## src/rtl/turbo_itl_ctrl.sv

```systemverilog
// turbo_itl_ctrl -- turbo-code interleaver block controller.
// A block of N words is written to an external RAM in natural order. It is then
// read back in the order given by an external interleaver ROM, and streamed out
// through a 4-entry output FIFO.
// Optional build macro: TURBO_ITL_RANGE_CHK_EN. When it is defined, ROM
// addresses >= N are replaced by 0 and flagged on err.
module turbo_itl_ctrl #(
    parameter int D_WIDTH = 13,
    parameter int A_WIDTH = 16
) (
    input  logic               clk,
    input  logic               rst,
    input  logic               start,
    input  logic [A_WIDTH-1:0] blk_len,
    input  logic               in_valid,
    output logic               in_ready,
    input  logic [D_WIDTH-1:0] in_data,
    output logic               out_valid,
    input  logic               out_ready,
    output logic [D_WIDTH-1:0] out_data,
    output logic               out_last,
    output logic [A_WIDTH-1:0] rom_addr,
    input  logic [A_WIDTH-1:0] rom_data,
    output logic               ram_wen,
    output logic [A_WIDTH-1:0] ram_waddr,
    output logic [D_WIDTH-1:0] ram_wdata,
    output logic [A_WIDTH-1:0] ram_raddr,
    input  logic [D_WIDTH-1:0] ram_rdata,
    output logic               busy,
    output logic               err
);

    typedef enum logic [1:0] {IDLE, WRITE, READ, DRAIN} state_t;

    localparam logic [A_WIDTH-1:0] ONE = 1;

    state_t             state;
    logic [A_WIDTH-1:0] n_len;
    logic [A_WIDTH-1:0] wcnt;
    logic [A_WIDTH-1:0] rcnt;
    logic [A_WIDTH-1:0] ocnt;
    logic               rd_s1;
    logic               rd_s2;
    logic               err_q;

    logic [D_WIDTH-1:0] fifo_mem [4];
    logic [1:0]         wr_ptr;
    logic [1:0]         rd_ptr;
    logic [2:0]         fifo_cnt;

    logic               wr_fire;
    logic               can_issue;
    logic               push;
    logic               pop;
    logic               range_fault;
    logic [A_WIDTH-1:0] raddr_sel;
    logic               last_word;
    logic [2:0]         committed;

    // Handshake decode, issue credit and ROM-to-RAM address path.
    always_comb begin
        wr_fire   = (state == WRITE) && in_valid;
        committed = fifo_cnt + {2'b00, rd_s1} + {2'b00, rd_s2};
        can_issue = (state == READ) && (committed < 3'd4);
        push      = rd_s2;
        pop       = (fifo_cnt != 3'd0) && out_ready;
        last_word = (ocnt == n_len - ONE);
`ifdef TURBO_ITL_RANGE_CHK_EN
        range_fault = rd_s1 && (rom_data >= n_len);
        raddr_sel   = range_fault ? '0 : rom_data;
`else
        range_fault = 1'b0;
        raddr_sel   = rom_data;
`endif
    end

    // Output port decode; data paths are masked to zero whenever they are idle.
    always_comb begin
        in_ready  = (state == WRITE);
        ram_wen   = wr_fire;
        ram_waddr = (state == WRITE) ? wcnt : '0;
        ram_wdata = wr_fire ? in_data : '0;
        rom_addr  = (state == READ) ? rcnt : '0;
        ram_raddr = rd_s1 ? raddr_sel : '0;
        out_valid = (fifo_cnt != 3'd0);
        out_data  = out_valid ? fifo_mem[rd_ptr] : '0;
        out_last  = out_valid && last_word;
        busy      = (state != IDLE);
        err       = err_q;
    end

    // Block FSM, counters, read pipeline valid flags and err pulse.
    always_ff @(posedge clk) begin
        if (rst) begin
            state <= IDLE;
            n_len <= '0;
            wcnt  <= '0;
            rcnt  <= '0;
            ocnt  <= '0;
            rd_s1 <= 1'b0;
            rd_s2 <= 1'b0;
            err_q <= 1'b0;
        end else begin
            err_q <= range_fault;
            rd_s1 <= can_issue;
            rd_s2 <= rd_s1;
            if (pop) begin
                ocnt <= ocnt + ONE;
            end
            case (state)
                IDLE: begin
                    if (start) begin
                        if (blk_len != '0) begin
                            n_len <= blk_len;
                            wcnt  <= '0;
                            rcnt  <= '0;
                            ocnt  <= '0;
                            state <= WRITE;
                        end else begin
                            err_q <= 1'b1;
                        end
                    end
                end
                WRITE: begin
                    if (wr_fire) begin
                        wcnt <= wcnt + ONE;
                        if (wcnt == n_len - ONE) begin
                            state <= READ;
                        end
                    end
                end
                READ: begin
                    if (can_issue) begin
                        rcnt <= rcnt + ONE;
                        if (rcnt == n_len - ONE) begin
                            state <= DRAIN;
                        end
                    end
                end
                DRAIN: begin
                    if (pop && last_word) begin
                        state <= IDLE;
                    end
                end
                default: state <= IDLE;
            endcase
        end
    end

    // Output FIFO: RAM read data enters two cycles after issue; the head pops on handshake.
    always_ff @(posedge clk) begin
        if (rst) begin
            wr_ptr   <= '0;
            rd_ptr   <= '0;
            fifo_cnt <= '0;
            for (int i = 0; i < 4; i++) begin
                fifo_mem[i] <= '0;
            end
        end else begin
            if (push) begin
                fifo_mem[wr_ptr] <= ram_rdata;
                wr_ptr           <= wr_ptr + 2'd1;
            end
            if (pop) begin
                rd_ptr <= rd_ptr + 2'd1;
            end
            case ({push, pop})
                2'b10:   fifo_cnt <= fifo_cnt + 3'd1;
                2'b01:   fifo_cnt <= fifo_cnt - 3'd1;
                default: fifo_cnt <= fifo_cnt;
            endcase
        end
    end

endmodule

```

## config.mk

```make
export PLATFORM = ihp-sg13g2
export DESIGN_NAME = turbo_itl_ctrl
export DESIGN_NICKNAME = d
export VERILOG_FILES = /design/src/rtl/turbo_itl_ctrl.sv
export SDC_FILE = /design/constraint.sdc
export NUM_CORES = 1
export LEC_CHECK = 0
export BUFFER_PORTS_ARGS = -buffer_cell sg13g2_buf_2
export CAP_MARGIN = 20
export CORE_ASPECT_RATIO = 0.8
export CORE_MARGIN = 20
export CORE_UTILIZATION = 23
export DETAILED_ROUTE_END_ITERATION = 10
export PLACE_DENSITY_LB_ADDON = 0.2
export SLEW_MARGIN = 10
export SYNTH_ARGS = -nofsm -noshare
export SYNTH_HDL_FRONTEND = slang
export SYNTH_SLANG_ARGS = --single-unit
```

## constraint.sdc

```tcl
create_clock -name clk -period 2.7 [get_ports clk]
set_clock_uncertainty 0.05 [all_clocks]
set_input_delay 0.54 -clock clk [delete_from_list [all_inputs] [get_ports clk]]
set_output_delay 0.54 -clock clk [all_outputs]
set_load 0.02 [all_outputs]
```

==> flow_metrics.env, run 1 <==
export IMPL_die_y_um=270
export IMPL_worstPathRequired_ns=2.11
export IMPL_num_fill_cells=4424
export IMPL_pin_count=143
export IMPL_tritoncts="done"
export IMPL_dp_cells=1259
export IMPL_synth_cell_area_sq_um=15300
export IMPL_timing_critical_path_to_type="primary output"
export IMPL_worst_r2r_endpoint="rcnt[1]"
export IMPL_crit_type="reg -> out"
export IMPL_ff2ff_setup_slack_ns=0.64
export IMPL_vias=7303
export IMPL_core_area_sq_um=65200
export IMPL_synth_ff_latch_count=130
export IMPL_number_of_detailed_route_iterations_in_the_first_pass=4
export IMPL_clock_network_latency_to_the_later_pin_of_the_worst_skew_pair_ns=0.29
export IMPL_fin_crit_ns=2.54
export IMPL_dr_drc_count=0
export IMPL_timing_final_crit_share=0.941
export IMPL_worst_min_delay_path_category="reg -> reg"
export IMPL_floorplan_initialDensity=0.234
export IMPL_worstReg2RegStart="n_len[1]"
export IMPL_cts_buffers_inserted=49
export IMPL_cts_clk_slew_worst_paths_ns=0.02
export IMPL_number_of_antenna_violations_at_the_first_check_in_global_routing=0
export IMPL_ctsLongestPathBuffers=3
export IMPL_multi_input_area_sq_um=7830
export IMPL_gp_congestion=0.565
export IMPL_yosys_warnings=1
export IMPL_worstHoldPathCells=2
export IMPL_grt_first_pass_wirelength_um=56200
export IMPL_fanout_violations=1
export IMPL_hold_buf_cts=0
export IMPL_maxSlewHeadroom=0.792
export IMPL_number_of_rows_created_at_floorplan=60
export IMPL_place_port_buffers=142
export IMPL_finalSetupTns_ns=0
export IMPL_critical_path_peak_fanout=8
export IMPL_ctsRootBufferMaster="sg13g2_buf_16"
export IMPL_count_of_endpoints_failing_setup_in_the_final_report=0
export IMPL_tritoncts_num_sinks=130
export IMPL_ant_nets_after_route=0
export IMPL_floorplan_die_area_sq_um=88700
export IMPL_placed_instance_area_sq_um=17100
export IMPL_detail_route_iter0_violations=268
export IMPL_worst_r2r_cell_count=11
export IMPL_drt_wirelength_per_cell_um=28.1
export IMPL_route_final_wire_length_um=37100
export IMPL_p_leak_nw=2950
export IMPL_layout_area_overhead_vs_synth_pct=27.7
export IMPL_nWellTaps=0
export IMPL_antenna_diode_count=0
export IMPL_utilization=0.299
export IMPL_setup_slack_ns=0.160
export IMPL_detailedPlace_worstSlack_ns=0.0557
export IMPL_finalMaxSlewViolations=0
export IMPL_failing_checks="max-fanout violations"
export IMPL_rsz0062_at_grt="false"
export IMPL_syn_mean_instance_area_sq_um=14.9
export IMPL_post_layout_total_power_mw=6.96
export IMPL_peakVddDrop_mv=3.62
export IMPL_post_route_cell_area_sq_um=19500
export IMPL_fin_cells=1318
export IMPL_nets=1381
export IMPL_critPathArrivalTime_ns=1.95
export IMPL_pin_count_of_the_biggest_net_entering_global_routing=17
export IMPL_hold_ws_ns=0.236
export IMPL_post_dp_hpwl_um=29100
export IMPL_final_seq_area_sq_um=6370
export IMPL_start_kind="register"
export IMPL_grt_pass1_vias=7800
export IMPL_synth_yosys_seq_area_share=0.417
export IMPL_die_w_um=328
export IMPL_timing_worst_slew_pin_value_ns=0.522
export IMPL_timing_fmax_mhz=394
export IMPL_holdPathEnd="fifo_mem[3][10]"
export IMPL_run_status="finished, violations left"
export IMPL_routed_via_count_divided_by_cell_count=5.54
export IMPL_syn_inst=1021
export IMPL_share_of_post_route_cells_with_drive_strength_above_1=0.166
export IMPL_maxCapViolations=0
export IMPL_synthDistinctLibCells=37
export IMPL_grt_util_all_layers=0.0550
export IMPL_min_delay_start="fifo_mem[3][10]"
export IMPL_power_density_nw_per_um2=357
export IMPL_cts_htree_levels=5
export IMPL_grt_overflow_total=0
export IMPL_hold_viol=0
layout make-up:
| class | instances | area share |
|---|---|---|
| multi-input combinational | 744 | 0.402 |
| sequential | 130 | 0.327 |
| clock buffer | 49 | 0.114 |
| timing repair buffer | 219 | 0.0961 |
| tie | 130 | 0.0484 |
| inverter | 44 | 0.0124 |
| clock inverter | 2 | 0.000559 |
cell usage in the layout (no fill, tap or decap), types with 3 or more instances in the layout:
master             n
sg13g2_nor4_1     18
sg13g2_or3_1       4
sg13g2_nor3_2      5
sg13g2_nand4_1    24
sg13g2_nor4_2      7
sg13g2_nor2_1     76
sg13g2_nand3b_1    6
sg13g2_mux4_1     13
sg13g2_or4_1       6
sg13g2_nand2b_1   25
sg13g2_buf_2     152
sg13g2_a22oi_1    22
sg13g2_dfrbpq_1  130
sg13g2_nor3_1     18
sg13g2_nand3_1    24
sg13g2_xnor2_1    37
sg13g2_inv_1      45
sg13g2_o21ai_1    64
sg13g2_and4_1      6
sg13g2_buf_1      66
sg13g2_buf_16     49
sg13g2_a221oi_1    6
sg13g2_or2_1       8
sg13g2_a21oi_1    45
sg13g2_mux2_1     25
sg13g2_nand2_1   126
sg13g2_nor2b_1    38
sg13g2_tiehi     130
sg13g2_and3_1      3
sg13g2_and2_1     87
sg13g2_a21o_1      7
sg13g2_xor2_1     40
registers in the layout, summed over array words and instances, names as in the netlist, named ones only:
register  cells
rd_s1         1
err           1
ocnt         16
state         2
fifo_mem     52
rcnt         16
fifo_cnt      3
push          1
wcnt         16
n_len        16
rd_ptr        2
wr_ptr        2
where the power goes:
group	total, mW	switching, mW	internal [mW]
Clock	3.56	0.927	2.63
Combinational	0.682	0.369	0.313
Sequential	2.72	0.0455	2.67
how the worst max path moves through the flow:
stage | start | endpoint | slack (ns)
2_1_floorplan | n_len[1] | out_last | 0.48
3_3_place_gp | n_len[0] | out_last | 0.07
3_5_place_dp | n_len[0] | out_last | 0.06
4_1_cts | n_len[2] | out_last | 0.02
5_1_grt | n_len[7] | out_last | 0.006
6_report | n_len[5] | out_last | 0.16
what timing repair did:
action	in CTS	in global routing
endpoints found under the setup margin	1	6
pin swaps	1	4
resized for setup	3	6
setup buffers	2	6
metal layers:
layer | GRT usage | vias up | routed length [um]
Metal3 | 0.104 | 43 | 19200
Metal2 | 0.117 | 3280 | 17700
Metal5 | 0 | - | 2
Metal1 | - | 3978 | -
Metal4 | 0 | 2 | 196
synth_stat cells:
master	instances	area, sq um
sg13g2_o21ai_1	64	581
sg13g2_nor4_1	21	229
sg13g2_nor3_1	19	172
sg13g2_a221oi_1	6	87.1
sg13g2_nand2b_1	25	227
sg13g2_nand2_1	126	914
sg13g2_buf_1	88	639
sg13g2_buf_2	6	54.4
sg13g2_and2_1	87	789
sg13g2_nand3_1	24	218
sg13g2_xor2_1	40	581
sg13g2_buf_8	2	47.2
sg13g2_or3_1	4	50.8
sg13g2_nor3_2	4	65.3
sg13g2_inv_2	1	7.26
sg13g2_nand2_2	2	21.8
sg13g2_nor2_1	76	552
sg13g2_and3_1	3	38.1
sg13g2_buf_4	5	72.6
sg13g2_mux2_1	25	454
sg13g2_buf_16	1	45.4
sg13g2_nor2b_1	39	354
sg13g2_and4_1	6	87.1
sg13g2_a22oi_1	22	239
sg13g2_nor4_2	4	87.1
sg13g2_inv_1	43	234
sg13g2_nand4_1	24	261
sg13g2_or4_1	6	87.1
sg13g2_mux4_1	13	495
sg13g2_or2_1	8	72.6
sg13g2_nor2_2	1	10.9
sg13g2_a21oi_1	45	408
sg13g2_dfrbpq_1	130	6370
sg13g2_tiehi	1	7.26
sg13g2_xnor2_1	37	537
sg13g2_a21o_1	7	88.9
sg13g2_nand3b_1	6	76.2
cells by family (layout without fill, tap and decap cells):
| family | Yosys count | in the layout | share of synthesized area |
|---|---|---|---|
| compound gates | 144 | 144 | 0.0920 |
| flops | 130 | 130 | 0.417 |
| simple gates | 485 | 485 | 0.283 |
| xor+xnor | 77 | 77 | 0.0733 |
| mux | 38 | 38 | 0.0622 |
| buf+inv | 146 | 314 | 0.0721 |
| other cells | 1 | 130 | 0.000476 |
worst max-delay path: stages (launching register included):
cell and delay [ns]:
sg13g2_dfrbpq_1 0.18, sg13g2_buf_1 0.15, sg13g2_or3_1 0.24, sg13g2_nor4_2 0.17, sg13g2_mux2_1 0.20, sg13g2_a21o_1 0.13
sg13g2_nor4_2 0.17, sg13g2_nand3b_1 0.14, sg13g2_nor3_2 0.16, sg13g2_buf_2 0.14
Note: power is estimated with default switching activity, not from simulation.
==> inputs of run 2 (changes only) <==
- CELL_PAD_IN_SITES_DETAIL_PLACEMENT: not set -> 1
- CELL_PAD_IN_SITES_GLOBAL_PLACEMENT: not set -> 2
==> run 2 against run 1 <==
Via count rose by 1.7%. Cell count rose by 0.83%. Sequential power barely moved. The flow still finishes with violations (max-fanout violations). Routed wire length rose by 11%. Critical path depth rose by 1. Sequential cell count did not move. Critical endpoint unchanged. Utilization rose by 0.061 points.
==> flow_metrics.env, run 2 (synthesis results as in run 1) <==
export IMPL_run_status="finished, violations left"
export IMPL_failing_checks="max-fanout violations"
export IMPL_worst_r2r_cell_count=11
export IMPL_dp_cells=1273
export IMPL_grt_overflow_total=0
export IMPL_timing_critical_path_to_type="primary output"
export IMPL_power_density_nw_per_um2=356
export IMPL_place_port_buffers=142
export IMPL_layout_area_overhead_vs_synth_pct=28.0
export IMPL_cts_htree_levels=5
export IMPL_final_seq_area_sq_um=6370
export IMPL_routed_via_count_divided_by_cell_count=5.59
export IMPL_num_fill_cells=4762
export IMPL_finalMaxSlewViolations=0
export IMPL_largest_reg_flops=52
export IMPL_clock_network_latency_to_the_later_pin_of_the_worst_skew_pair_ns=0.29
export IMPL_dr_drc_count=0
export IMPL_grt_pass1_vias=8242
export IMPL_setup_slack_ns=0.208
export IMPL_die_w_um=328
export IMPL_tritoncts_num_sinks=130
export IMPL_tritoncts="done"
export IMPL_grt_util_all_layers=0.0609
export IMPL_fanout_violations=1
export IMPL_post_layout_total_power_mw=6.96
export IMPL_fraction_of_power_spent_switching_nets=0.194
export IMPL_finalSetupTns_ns=0
export IMPL_peakVddDrop_mv=5.35
export IMPL_drt_wirelength_per_cell_um=30.8
export IMPL_detail_route_iter0_violations=194
export IMPL_netSwitchingPower_mw=1.35
export IMPL_cts_buffers_inserted=49
export IMPL_vias=7430
export IMPL_utilization=0.299
export IMPL_floorplan_die_area_sq_um=88700
export IMPL_critPathArrivalTime_ns=1.90
export IMPL_nets=1392
export IMPL_maxSlewHeadroom=0.796
export IMPL_post_route_cell_area_sq_um=19500
export IMPL_ctsRootBufferMaster="sg13g2_buf_16"
export IMPL_core_area_sq_um=65200
export IMPL_count_of_endpoints_failing_setup_in_the_final_report=0
export IMPL_number_of_detailed_route_iterations_in_the_first_pass=4
export IMPL_worst_min_delay_path_category="reg -> reg"
export IMPL_floorplan_initialDensity=0.234
export IMPL_comb_power_share=0.101
export IMPL_cts_clk_slew_worst_paths_ns=0.02
export IMPL_ant_nets_after_route=0
export IMPL_largest_register="fifo_mem"
export IMPL_start_kind="register"
export IMPL_maxCapViolations=0
export IMPL_route_final_wire_length_um=41000
export IMPL_number_of_rows_created_at_floorplan=60
export IMPL_timing_fmax_mhz=401
export IMPL_worstHoldPathCells=2
export IMPL_share_of_post_route_cells_with_drive_strength_above_1=0.159
export IMPL_critPathSlowestCell="sg13g2_or4_1"
export IMPL_hold_viol=0
export IMPL_grt_first_pass_wirelength_um=61400
export IMPL_critical_path_buf_inv_count=3
export IMPL_ctsLongestPathBuffers=3
export IMPL_timing_final_crit_share=0.923
export IMPL_antenna_diode_count=0
export IMPL_placed_instance_area_sq_um=17200
export IMPL_critical_path_peak_fanout=8
export IMPL_p_int_mw=5.61
export IMPL_most_used_cells_in_the_layout_excluding_fill_and_tap_cells="147 x sg13g2_buf_2, 130 x sg13g2_tiehi, 129 x sg13g2_dfrbpq_1"
export IMPL_critical_path_top_delay_family="simple AND/OR/NAND/NOR gates"
export IMPL_pin_count=143
export IMPL_crit_path_cell_trace="buf_1 > inv_1 > or4_1 > nand3_1 > nor2b_1 > nand4_1 > nor4_2 > nand3b_1 > nor3_1 > buf_2"
export IMPL_crit_type="reg -> out"
export IMPL_hold_ws_ns=0.234
export IMPL_worstPathRequired_ns=2.11
export IMPL_power_sequential_fraction=0.391
export IMPL_pin_count_of_the_biggest_net_entering_global_routing=17
export IMPL_fin_cells=1329
export IMPL_rsz0062_at_grt="false"
export IMPL_post_dp_hpwl_um=32600
export IMPL_gp_congestion=0.564
export IMPL_critical_path_depth=10
export IMPL_die_y_um=270
export IMPL_fin_crit_ns=2.49
export IMPL_p_leak_nw=2850
export IMPL_multi_input_area_sq_um=7790
export IMPL_number_of_antenna_violations_at_the_first_check_in_global_routing=0
export IMPL_timing_worst_slew_pin_value_ns=0.512
export IMPL_nWellTaps=0
export IMPL_critical_path_max_stage_delay_ns=0.21
export IMPL_power_clock_fraction=0.508
export IMPL_layout_cells_most_common="sg13g2_buf_2"
export IMPL_detailedPlace_worstSlack_ns=0.373
-- run 2: cell count changes in the layout (fill, tap and decap cells not counted), moves of 2 or more --
cell	previous run	this run
sg13g2_nor4_2	7	5
sg13g2_nor4_1	18	20
sg13g2_buf_2	152	147
sg13g2_buf_1	66	82
-- run 2: routing by layer --
layer   track usage  wire length (um)  part of all wire
Metal5            0                 0                 0
Metal4            0               175            0.0043
Metal3        0.116             21400              0.52
Metal2        0.128             19400              0.47
-- run 2: final timing paths --
check	from	to	slack, ns
max	n_len[1]	out_last	0.21
min	fifo_mem[3][5]	fifo_mem[3][5]	0.23
max reg2reg	n_len[2]	rcnt[1]	0.55
min reg2reg	fifo_mem[3][5]	fifo_mem[3][5]	0.23
-- run 2: cell type report --
type	instances	area share
multi-input combinational	744	0.399
sequential	130	0.326
clock buffer	49	0.114
timing repair buffer	230	0.0995
tie	130	0.0483
inverter	44	0.0124
clock inverter	2	0.000558
-- run 2: power by group through the flow --
stage / logic [mW] / clock network (mW) / registers [mW]
after global routing: 0.780 / 3.68 / 2.72
after global placement: 0.700 / 0 / 2.73
after CTS: 0.706 / 3.58 / 2.72
final: 0.704 / 3.54 / 2.72
after detailed placement: 0.704 / 0 / 2.74
after floorplan: 0.524 / 0 / 2.70
-- run 2: worst min-delay path, cell delays in order (launching register included) --
cell,delay (ns)
sg13g2_dfrbpq_1,0.17
sg13g2_nand2_1,0.04
sg13g2_o21ai_1,0.04
-- run 2: timing repair --
action | in CTS | in global routing
setup endpoints to repair | 0 | 1
setup buffers | 0 | 5
hold buffers | 0 | 0
resized for setup | 0 | 5
==> inputs of run 3 (changes only) <==
- CORE_UTILIZATION: 23 -> 30
==> run 3 against run 2 <==
The run still ends with max-fanout violations unresolved. Clock power shrank 29%. Worst hold slack gained 0.00068 ns. Power shrank 15%. Via count shrank 0.48%. Utilization grew 8.1 points. Sequential cell count is the same. Largest cell class unchanged. Highest routed layer is now Metal5.
==> flow_metrics.env, run 3 (synthesis results as in run 1) <==
export IMPL_worstReg2RegStart="n_len[2]"
export IMPL_place_port_buffers=142
export IMPL_crit_path_start="n_len[2]"
export IMPL_layout_area_overhead_vs_synth_pct=23.2
export IMPL_most_used_cells_in_the_layout_excluding_fill_and_tap_cells="154 x sg13g2_buf_2, 130 x sg13g2_tiehi, 128 x sg13g2_dfrbpq_1"
export IMPL_tritoncts_num_sinks=130
export IMPL_timing_fmax_mhz=391
export IMPL_power_density_nw_per_um2=315
export IMPL_worstPathRequired_ns=2.11
export IMPL_timing_worst_slew_pin_value_ns=0.528
export IMPL_cts_clk_slew_worst_paths_ns=0.02
export IMPL_pin_count_of_the_biggest_net_entering_global_routing=17
export IMPL_p_leak_nw=1890
export IMPL_grt_overflow_total=0
export IMPL_metal2_usage=0.154
export IMPL_hold_viol=0
export IMPL_share_of_post_route_cells_with_drive_strength_above_1=0.169
export IMPL_number_of_antenna_violations_at_the_first_check_in_global_routing=0
export IMPL_dr_drc_count=0
export IMPL_number_of_detailed_route_iterations_in_the_first_pass=4
export IMPL_fin_crit_ns=2.55
export IMPL_die_w_um=292
export IMPL_peakVddDrop_mv=5.13
export IMPL_largest_register="fifo_mem"
export IMPL_placed_instance_area_sq_um=17200
export IMPL_post_dp_hpwl_um=30300
export IMPL_antenna_diode_count=0
export IMPL_post_route_cell_area_sq_um=18800
export IMPL_utilization=0.380
export IMPL_die_y_um=242
export IMPL_ff2ff_setup_slack_ns=0.56
export IMPL_clock_network_latency_to_the_later_pin_of_the_worst_skew_pair_ns=0.38
export IMPL_crit_type="reg -> out"
export IMPL_fanout_violations=1
export IMPL_cts_htree_levels=5
export IMPL_cts_buffers_inserted=49
export IMPL_timing_final_crit_share=0.946
export IMPL_grt_first_pass_wirelength_um=58200
export IMPL_min_delay_start="fifo_mem[3][9]"
export IMPL_count_of_endpoints_failing_setup_in_the_final_report=0
export IMPL_ant_nets_after_route=0
export IMPL_ctsRootBufferMaster="sg13g2_buf_8"
export IMPL_tritoncts="done"
export IMPL_core_area_sq_um=49400
export IMPL_layout_cells_most_common="sg13g2_buf_2"
export IMPL_worst_r2r_endpoint="rcnt[1]"
export IMPL_critical_path_peak_fanout=7
export IMPL_worst_min_delay_path_category="reg -> reg"
export IMPL_floorplan_die_area_sq_um=70600
export IMPL_gr_usage_metal4=0.000491
export IMPL_grt_pass1_vias=8255
export IMPL_drt_wirelength_per_cell_um=28.9
export IMPL_nWellTaps=0
export IMPL_route_final_wire_length_um=38100
export IMPL_maxCapViolations=0
export IMPL_largest_reg_flops=52
export IMPL_ctsLongestPathBuffers=3
export IMPL_nets=1383
export IMPL_run_status="finished, violations left"
export IMPL_pin_count=143
export IMPL_gp_congestion=0.570
export IMPL_grt_metal3_usage=0.134
export IMPL_floorplan_initialDensity=0.309
export IMPL_timing_critical_path_to_type="primary output"
export IMPL_busiest_layer="Metal2"
export IMPL_failing_checks="max-fanout violations"
export IMPL_number_of_rows_created_at_floorplan=52
export IMPL_routed_via_count_divided_by_cell_count=5.60
export IMPL_start_kind="register"
export IMPL_vias=7394
export IMPL_maxSlewHeadroom=0.789
export IMPL_critPathArrivalTime_ns=1.96
export IMPL_finalMaxSlewViolations=0
export IMPL_worst_r2r_cell_count=10
export IMPL_endpoint="out_last"
export IMPL_finalSetupTns_ns=0
export IMPL_detail_route_iter0_violations=277
export IMPL_grt_util_all_layers=0.0718
export IMPL_rsz0062_at_grt="false"
run 3: layout make-up:
type,instances,area (sq um)
clock inverters,2,10.9
fillers,3553,30600
repair buffers,221,1910
multi-input cells,744,7820
flip-flops and latches,130,6370
tie cells,130,943
clock buffers,49,1500
inverters,44,241
run 3: where the power goes:
| group | switching [mW] | internal (mW) | total [mW] |
|---|---|---|---|
| logic | 0.369 | 0.316 | 0.685 |
| clock network | 0.761 | 1.76 | 2.52 |
| registers | 0.0507 | 2.67 | 2.72 |
| total | 1.18 | 4.74 | 5.92 |
run 3: metrics by stage:
step,setup WS (ns),std cells,power (mW),hold WS [ns]
CTS,0.0131,1317,5.97,0.238
floorplan,0.478,1150,3.22,0.212
global placement,0.259,1262,3.41,0.222
global route,0.00179,1320,6.15,0.255
finish,0.145,1320,5.92,0.234
detailed placement,0.229,1262,3.42,0.230
run 3: per-layer routing:
layer,up-vias,wire length [um]
Metal1,3985,-
Metal2,3337,18000
Metal3,68,19700
Metal4,4,453
Metal5,-,12
run 3: how the worst min path moves through the flow:
stage                      end  slack (ns)  cells past startpoint
6_report        fifo_mem[3][9]        0.23                      2
5_1_grt         fifo_mem[3][3]        0.25                      2
4_1_cts        fifo_mem[3][12]        0.24                      2
3_5_place_dp   fifo_mem[3][12]        0.23                      2
3_3_place_gp    fifo_mem[3][2]        0.22                      2
2_1_floorplan   fifo_mem[3][0]        0.21                      2
run 3: what timing repair did:
item / CTS / global route
setup endpoints to repair: 1 / 1
hold buffers: 0 / 0
gates resized for setup: 3 / 9
pin swaps: 2 / 2
setup buffers: 4 / 3
run 3: critical path: stages, from the launching register on:
cell,delay (ns)
sg13g2_dfrbpq_2,0.22
sg13g2_nor4_1,0.16
sg13g2_buf_2,0.17
sg13g2_buf_1,0.17
sg13g2_and4_1,0.26
sg13g2_nor4_1,0.10
sg13g2_nor4_2,0.20
sg13g2_nand3b_1,0.13
sg13g2_nor3_2,0.05
sg13g2_buf_2,0.12
